## src/rtl/rgb_fade_sequencer.sv

```systemverilog
// rtl/rgb_fade_sequencer.sv - palette fade/hold sequencer driving three registered PWM LED channels
// The duty registers step one count per tick toward the palette target, then hold before advancing.
module rgb_fade_sequencer #(
   parameter int PWM_BITS    = 8,
   parameter int STEP_CYCLES = 4096,
   parameter int HOLD_STEPS  = 256
) (
   input  logic       clk,
   input  logic       rst,
   input  logic       en,
   input  logic       skip,
   output logic       led_r,
   output logic       led_g,
   output logic       led_b,
   output logic [2:0] colour_idx,
   output logic       holding
);

   localparam int STEP_W = (STEP_CYCLES > 1) ? $clog2(STEP_CYCLES) : 1;
   localparam int HOLD_W = (HOLD_STEPS > 1) ? $clog2(HOLD_STEPS) : 1;

   typedef enum logic {FADE, HOLD} state_t;

   state_t              state, state_n;
   logic [PWM_BITS-1:0] pwm_cnt;
   logic [STEP_W-1:0]   step_cnt, step_n;
   logic [HOLD_W-1:0]   hold_cnt, hold_n;
   logic [2:0]          idx_n;
   logic [PWM_BITS-1:0] duty_r, duty_g, duty_b;
   logic [PWM_BITS-1:0] duty_r_n, duty_g_n, duty_b_n;
   logic [PWM_BITS-1:0] tgt_r, tgt_g, tgt_b;
   logic [23:0]         pal;
   logic                tick;

   always_comb begin
      case (colour_idx)
         3'd0:    pal = 24'hFF0000;
         3'd1:    pal = 24'hFF8000;
         3'd2:    pal = 24'hFFFF00;
         3'd3:    pal = 24'h00FF00;
         3'd4:    pal = 24'h00FFFF;
         3'd5:    pal = 24'h0000FF;
         3'd6:    pal = 24'h8000FF;
         default: pal = 24'hFFFFFF;
      endcase
   end

   // Palette entries are 8-bit, left-aligned into the wider duty range.
   assign tgt_r = PWM_BITS'(pal[23:16]) << (PWM_BITS - 8);
   assign tgt_g = PWM_BITS'(pal[15:8])  << (PWM_BITS - 8);
   assign tgt_b = PWM_BITS'(pal[7:0])   << (PWM_BITS - 8);

   function automatic logic [PWM_BITS-1:0] approach(input logic [PWM_BITS-1:0] cur,
                                                    input logic [PWM_BITS-1:0] tgt);
      if (cur < tgt)
         return cur + PWM_BITS'(1);
      else if (cur > tgt)
         return cur - PWM_BITS'(1);
      else
         return cur;
   endfunction

   assign tick = en && (step_cnt == STEP_W'(STEP_CYCLES - 1));

   always_comb begin
      state_n  = state;
      step_n   = step_cnt;
      hold_n   = hold_cnt;
      idx_n    = colour_idx;
      duty_r_n = duty_r;
      duty_g_n = duty_g;
      duty_b_n = duty_b;
      if (en)
         step_n = tick ? '0 : step_cnt + STEP_W'(1);
      // A skip restarts the fade from whatever duties are current and swallows a same-cycle tick.
      if (skip) begin
         idx_n   = colour_idx + 3'd1;
         state_n = FADE;
         hold_n  = '0;
         step_n  = '0;
      end else if (tick) begin
         case (state)
            FADE: begin
               if (duty_r == tgt_r && duty_g == tgt_g && duty_b == tgt_b) begin
                  state_n = HOLD;
                  hold_n  = '0;
               end else begin
                  duty_r_n = approach(duty_r, tgt_r);
                  duty_g_n = approach(duty_g, tgt_g);
                  duty_b_n = approach(duty_b, tgt_b);
               end
            end
            default: begin
               if (hold_cnt == HOLD_W'(HOLD_STEPS - 1)) begin
                  idx_n   = colour_idx + 3'd1;
                  state_n = FADE;
               end else begin
                  hold_n = hold_cnt + HOLD_W'(1);
               end
            end
         endcase
      end
   end

   always_ff @(posedge clk) begin
      if (rst) begin
         state      <= FADE;
         pwm_cnt    <= '0;
         step_cnt   <= '0;
         hold_cnt   <= '0;
         colour_idx <= 3'd0;
         duty_r     <= '0;
         duty_g     <= '0;
         duty_b     <= '0;
         led_r      <= 1'b0;
         led_g      <= 1'b0;
         led_b      <= 1'b0;
      end else begin
         state      <= state_n;
         pwm_cnt    <= pwm_cnt + PWM_BITS'(1);
         step_cnt   <= step_n;
         hold_cnt   <= hold_n;
         colour_idx <= idx_n;
         duty_r     <= duty_r_n;
         duty_g     <= duty_g_n;
         duty_b     <= duty_b_n;
         led_r      <= duty_r > pwm_cnt;
         led_g      <= duty_g > pwm_cnt;
         led_b      <= duty_b > pwm_cnt;
      end
   end

   assign holding = (state == HOLD);

endmodule
```

## config.mk

```make
export PLATFORM = ihp-sg13g2
export DESIGN_NAME = rgb_fade_sequencer
export DESIGN_NICKNAME = d
export VERILOG_FILES = /design/src/rtl/rgb_fade_sequencer.sv
export SDC_FILE = /design/constraint.sdc
export NUM_CORES = 1
export LEC_CHECK = 0
export ABC_CLOCK_PERIOD_IN_PS = 1970
export BUFFER_PORTS_ARGS = -buffer_cell sg13g2_buf_2
export CAP_MARGIN = 30
export CORE_ASPECT_RATIO = 0.5
export CORE_UTILIZATION = 55
export DETAILED_ROUTE_END_ITERATION = 7
export GPL_TIMING_DRIVEN = 0
export PLACE_DENSITY = 0.78
export SETUP_SLACK_MARGIN = 0.4
export SLEW_MARGIN = 40
export SYNTH_ARGS = -nofsm -noshare
export SYNTH_HDL_FRONTEND = slang
export SYNTH_SLANG_ARGS = --single-unit
```

## constraint.sdc

```tcl
create_clock -name clk -period 1.97 [get_ports clk]
set_clock_uncertainty 0.15 [all_clocks]
set_input_delay 0.0985 -clock clk [delete_from_list [all_inputs] [get_ports clk]]
set_output_delay 0.0985 -clock clk [all_outputs]
set_load 0.02 [all_outputs]
```

==> summary.md, run 1 <==
| Metric | Value |
|---|---|
| FF-to-FF End | duty_b[1] |
| Critical Path Fanout Max | 4 |
| CTS root buf | buf_8 |
| Slew headroom | 0.914 |
| First-pass GRT wire length | 22.4 mm |
| Synth-to-Final Area Change | 29.4% |
| Slew @ Worst Pin | 215 ps |
| Starting DRT DRC Count | 345 |
| Antenna violations before repair | 0 |
| Die width | 199 um |
| Post-synthesis sequential area ratio | 0.390 |
| Flop-to-flop setup slack | 220 ps |
| Hold worst-path end | step_cnt[3] |
| FF-to-FF Start | step_cnt[2] |
| Initial Utilization | 0.571 |
| Port bufs | 9 |
| XOR/XNOR Fraction of Synth Area | 0.0802 |
| Violated checks | fanout limit |
| Synth Register Bits | 59 |
| Final core utilization | 0.739 |
| Worst hold start | en |
| Largest family of logic cells by synthesized area | simple AND/OR/NAND/NOR gates |
| Die Ht | 117 um |
| RSZ-0062 raised after global routing | yes |
| Power Dens Cells | 364 nW/um2 |
| Critical path origin | step_cnt[2] |
| Most frequent cells in the layout | nor2_1 (63), tiehi (59), buf_1 (54), dfrbpq_1 (54), a21oi_1 (35) |
| Reg power frac | 0.469 |
| Post-Syn Area | 7420 um2 |
| Crit-path slowest cell | dfrbpq_1 |
| Pin count of the biggest net entering global routing | 17 |
| CP max stage delay | 180 ps |
| Switching Share | 0.163 |
| Switching Power | 0.571 mW |
| Placer Congestion | 0.436 |
| ANT cells | 0 |
| Residual DRC | 0 |
| WS Path Type | flip-flop to flip-flop |
| Final min period | 1750 ps |
| CTS tree | built |
| FF-to-FF path depth | 12 |
| Well tap count | 0 |
| Final Net Count | 660 |
| Mux cell area share after synthesis | 0.00978 |
| Ys Warns | 1 |
| Fin crit share | 0.888 |
| Netlist cell types | 35 |
| Reg area | 2900 um2 |
| Total die area | 23300 um2 |
| Placed Area | 8070 um2 |
| Compound-cell area share of the yosys netlist | 0.142 |
| Total number of H-tree levels | 4 |
| Total GRT Usage | 0.0814 |
| Simple logic cell fraction of the synthesized area | 0.275 |
| Pins Over Slew Limit | 0 |
| CP Launch Type | flip-flop |
| Clock transition at path regs | 30 ps |
| Finish-stage setup viols | 0 |
| DPL Wire Length | 9.26 mm |
| Area of the multi-input gates | 3890 um2 |
| Hold path depth | 6 |
| Via count | 3865 |
| Post-DR vias/cell | 5.86 |
| Pint | 2.93 mW |
| Final wirelength | 14.2 mm |
| Pleak | 289 nW |
| Most common cell on crit path | buf_8 |
| Rows | 21 |
| Core area | 13000 um2 |
| Final Hold Viols | 0 |
| Most common cell after layout, fill and taps aside | nor2_1 |
| I/O pin total | 11 |
| Crit-path cells | and4_1, buf_8, nand4_1, buf_4, buf_8, nor3_2, and2_1, buf_8, buf_1, a21oi_1, o21ai_1, a21oi_1 |
| Filler cells | 564 |
| Post-route ant nets | 0 |
| Post-route cell area | 9600 um2 |
| Total gr overflow | 0 |
| Vias in the first global route | 3692 |
| Status | finished, violations left |
| Critical path capture point type | flip-flop |
| Hold crit path type | primary input to flip-flop |
| Synth Instances | 515 |
| TritonCTS Buffers | 17 |
| Max IR drop VDD | 6030 uV |
| Logic gate share of total power | 0.049 |
| CP Data Arrival Time | 1760 ps |
| Max-fanout violation count | 1 |
| CP required | 1980 ps |
| Max Clk Rate | 572 MHz |
| Count of TritonRoute iterations in the first routing pass | 5 |
| DR WL/cell | 21.5 um |
| Average cell area after synthesis | 14.4 um2 |
| Clock Sink Count | 59 |
| Max-cap violation count | 0 |
| Proportion of power drawn by the clock network | 0.482 |
| Longest Clk Path Bufs | 2 |
| Skew-Pair Late Insertion Delay | 290 ps |
| Share of layout cells above drive strength 1 | 0.179 |
## logic make-up after synthesis
kind of cell              count (synthesis)
buffers and inverters                    80
AOI/OAI and AO/OA                       104
and+or+nand+nor                         226
DFF                                      59
other                                     1
xor gates and xnor gates                 41
muxes                                     4
## state kept, by name, indices dropped and copies added, names as in the netlist
signal      cells
led_r           1
step_cnt       12
holding         1
hold_cnt        8
led_b           1
led_g           1
duty_r          8
pwm_cnt         8
duty_g          8
colour_idx      3
duty_b          8
## layer usage
metal | up-vias | track usage | routed length, um
Metal1 | 2007 | - | -
Metal4 | 2 | 0.000191 | 742
Metal2 | 1704 | 0.213 | 7690
Metal3 | 152 | 0.123 | 5710
Metal5 | - | 0 | 10
## critical path, delay by kind of cell, from the launching register on
kind | cells | cell delay, ps
compound gates | 3 | 220
simple gates | 4 | 640
buf+inv | 5 | 440
flops | 1 | 180
## worst max path at each step
stage | to | slack [ps] | depth (start not counted)
finish | duty_b[1] | 220 | 12
global placement | duty_b[5] | 340 | 9
detailed placement | duty_b[5] | -40 | 11
CTS | duty_b[5] | 220 | 11
global route | duty_b[5] | 110 | 11
floorplan | duty_r[6] | 400 | 10
## synth_stat cells, drive strengths merged
cell type / instances / share of area
or3: 5 / 0.0086
and2: 14 / 0.017
nand2: 38 / 0.037
nor3: 19 / 0.026
a22oi: 11 / 0.016
tiehi: 1 / 0.00098
or4: 2 / 0.0039
xnor2: 30 / 0.059
nand4: 8 / 0.012
buf: 51 / 0.080
dfrbpq: 59 / 0.39
nor2: 67 / 0.066
or2: 7 / 0.0086
a21oi: 45 / 0.057
and3: 5 / 0.0086
and4: 7 / 0.014
a221oi: 12 / 0.023
o21ai: 33 / 0.040
nand2b: 14 / 0.017
nor2b: 10 / 0.013
nor4: 4 / 0.010
inv: 29 / 0.022
nand3: 21 / 0.026
mux2: 4 / 0.0098
xor2: 11 / 0.022
nand3b: 5 / 0.0086
a21o: 3 / 0.0051
## per-stage QoR
stage          hold WS (ps)  std cells  setup WS (ps)  setup TNS (ps)  power (mW)
6_report                156        659            221               0        3.50
5_1_grt                 170        659            112               0        3.60
4_1_cts                 121        651            220               0        3.50
3_5_place_dp            157        602          -41.8           -99.3        1.79
3_3_place_gp            149        582            342               0        1.78
2_1_floorplan          62.8        573            404               0        1.75
## repair_timing
action | 4_1_cts | 5_1_grt
gates resized for setup | 54 | 26
hold buffers | 3 | 0
pin swaps | 30 | 18
setup buffers | 24 | 8
setup endpoints to repair | 36 | 37
cloned | 0 | 0
endpoints found under the hold margin | 7 | 0
## power groups by stage
stage	Clock [mW]	Sequential (mW)	Combinational [mW]
CTS	1.71	1.64	0.153
floorplan	0	1.66	0.0968
detailed placement	0	1.65	0.131
finish	1.68	1.64	0.172
global route	1.77	1.64	0.187
global placement	0	1.65	0.124
## area by class of cell
| class | count | share of cell area |
|---|---|---|
| Buffer | 51 | 0.0671 |
| Clock buffer | 17 | 0.0780 |
| Clock inverter | 5 | 0.00283 |
| Inverter | 29 | 0.0181 |
| Multi-Input combinational cell | 375 | 0.405 |
| Sequential cell | 59 | 0.302 |
| Tie cell | 59 | 0.0446 |
| Timing Repair Buffer | 64 | 0.0826 |
Power figures use the tool's default switching activity.
==> run 2, diff against run 1 <==
--- a/config.mk
+++ b/config.mk
@@ -12,7 +12,7 @@
 export CORE_UTILIZATION = 55
 export DETAILED_ROUTE_END_ITERATION = 7
 export GPL_TIMING_DRIVEN = 0
-export PLACE_DENSITY = 0.78
+export PLACE_DENSITY_LB_ADDON = 0.08
 export SETUP_SLACK_MARGIN = 0.4
 export SLEW_MARGIN = 40
 export SYNTH_ARGS = -nofsm -noshare
==> constraint.sdc (replaced) <==
create_clock -name clk -period 1.97 [get_ports clk]
set_clock_uncertainty 0.15 [all_clocks]
set_input_delay 0.197 -clock clk [delete_from_list [all_inputs] [get_ports clk]]
set_output_delay 0.197 -clock clk [all_outputs]
set_load 0.02 [all_outputs]
==> summary.md, run 2 (synthesis gave the netlist of run 1 again) <==
| Metric | Value |
|---|---|
| Fin crit share | 0.898 |
| Post-route ant nets | 0 |
| Violated checks | fanout limit |
| Total power | 3.50 mW |
| Longest Clk Path Bufs | 2 |
| Slew headroom | 0.910 |
| Final wirelength | 14.0 mm |
| Crit-path cells | and4_1, buf_8, nand4_1, buf_4, buf_8, nor3_2, buf_2, o21ai_1, buf_4, buf_16, buf_1, a21oi_2, xnor2_1, nor2_1 |
| Count of TritonRoute iterations in the first routing pass | 4 |
| Post-route cell area | 9620 um2 |
| Skew-Pair Late Insertion Delay | 300 ps |
| Finished Layout Cells | 665 |
| Max reg flops | 12 |
| Die Ht | 117 um |
| Well tap count | 0 |
| Setup ws final | 201 ps |
| CP Launch Type | flip-flop |
| Pint | 2.92 mW |
| Max-fanout violation count | 1 |
| Switching Power | 0.575 mW |
| Status | finished, violations left |
| CP Data Arrival Time | 1790 ps |
| RSZ-0062 raised after global routing | yes |
| Hold crit path type | primary input to flip-flop |
| Share of layout cells above drive strength 1 | 0.177 |
| I/O pin total | 11 |
| Starting DRT DRC Count | 280 |
| Rows | 21 |
| WHS | 99.0 ps |
| Proportion of power drawn by the clock network | 0.484 |
| Buf/Inv on CP | 7 |
| Power Dens Cells | 364 nW/um2 |
| Critical Path Fanout Max | 8 |
| Crit-path slowest cell | dfrbpq_1 |
| Pleak | 286 nW |
| Post-DR vias/cell | 5.71 |
| Flop-to-flop setup slack | 200 ps |
| Die width | 199 um |
| Clock Sink Count | 59 |
| Worst path top cell family by delay | buffers and inverters |
| Vias in the first global route | 3646 |
| Most frequent cells in the layout | nor2_1 (63), tiehi (59), buf_1 (57) |
| Final Net Count | 666 |
| Total gr overflow | 0 |
| Critical path capture point type | flip-flop |
| CTS root buf | buf_8 |
| CP required | 1990 ps |
| Final min period | 1770 ps |
| Synth-to-Final Area Change | 29.7% |
| ANT cells | 0 |
| Core area | 13000 um2 |
| Placed cells | 602 |
| Placer Congestion | 0.436 |
| Placed Area | 8070 um2 |
| Residual DRC | 0 |
| Finish-stage setup viols | 0 |
| Total number of H-tree levels | 4 |
| Final Hold Viols | 0 |
| DPL Wire Length | 9.31 mm |
| Pins Over Slew Limit | 0 |
| Final core utilization | 0.740 |
| First-pass GRT wire length | 22.1 mm |
| Filler cells | 578 |
| Pin count of the biggest net entering global routing | 17 |
| Max IR drop VDD | 8030 uV |
| Switching Share | 0.164 |
| DR WL/cell | 21.0 um |
| Total die area | 23300 um2 |
| Slew @ Worst Pin | 226 ps |
| Setup WS pre-CTS | -53.5 ps |
| Port bufs | 9 |
| TritonCTS Buffers | 17 |
| Most common cell after layout, fill and taps aside | nor2_1 |
| Most flops, register | step_cnt |
| Logic gate share of total power | 0.047 |
| Clock transition at path regs | 30 ps |
| Initial Utilization | 0.571 |
| Antenna violations before repair | 0 |
| Reg power frac | 0.469 |
| TNS Setup | 0 ps |
| CTS tree | built |
| Total GRT Usage | 0.0816 |
| Max Clk Rate | 565 MHz |
| Via count | 3797 |
| CP max stage delay | 190 ps |
| WS Path Type | flip-flop to flip-flop |
| Max-cap violation count | 0 |
run 2: cell types whose count changed in the layout (fill, tap and decap cells not counted), sizes merged:
cell,before,now
buf,129,135
run 2: timing repair:
action                     CTS  global route
hold buffers                 3             0
pin swaps                   24            24
gates resized for setup     52            23
setup endpoints to repair   35            37
hold endpoints to repair     3             0
setup buffers               22            16
run 2: power groups by stage:
stage / Sequential [mW] / Combinational (mW) / Clock, mW
after floorplan: 1.66 / 0.0968 / 0
after global placement: 1.65 / 0.126 / 0
after detailed placement: 1.65 / 0.132 / 0
after CTS: 1.64 / 0.144 / 1.72
after global routing: 1.64 / 0.182 / 1.78
final: 1.64 / 0.166 / 1.69
run 2: layout make-up:
type	count	area, um2	share of cell area
tie	59	428	0.0445
clock inverter	5	27.2	0.00283
clock buffer	17	749	0.0779
inverter	29	174	0.0181
buffer	51	621	0.0645
sequential	59	2900	0.301
timing repair buffer	70	849	0.0883
multi-input combinational	375	3870	0.403
run 2: path summary, 6_finish.rpt:
kind / from / depth (start not counted) / end
max reg2reg: step_cnt[2] / 14 / duty_g[3]
min: rst / 4 / duty_b[1]
min reg2reg: hold_cnt[5] / 2 / hold_cnt[5]
max: step_cnt[2] / 14 / duty_g[3]
run 2: metal layers:
metal	up-vias	routed length, um	global-route usage
Metal1	2016	-	-
Metal2	1662	7650	0.207
Metal5	-	72	0
Metal3	113	5670	0.128
Metal4	6	561	0
run 2: worst register-to-register path: cells and delay by family (launching register included):
kind / cells / stage delay (ps)
buffers and inverters: 7 / 630
AND/OR/NAND/NOR: 4 / 450
AO/OA/AOI/OAI: 2 / 110
XOR/XNOR: 1 / 100
flip-flops: 1 / 190
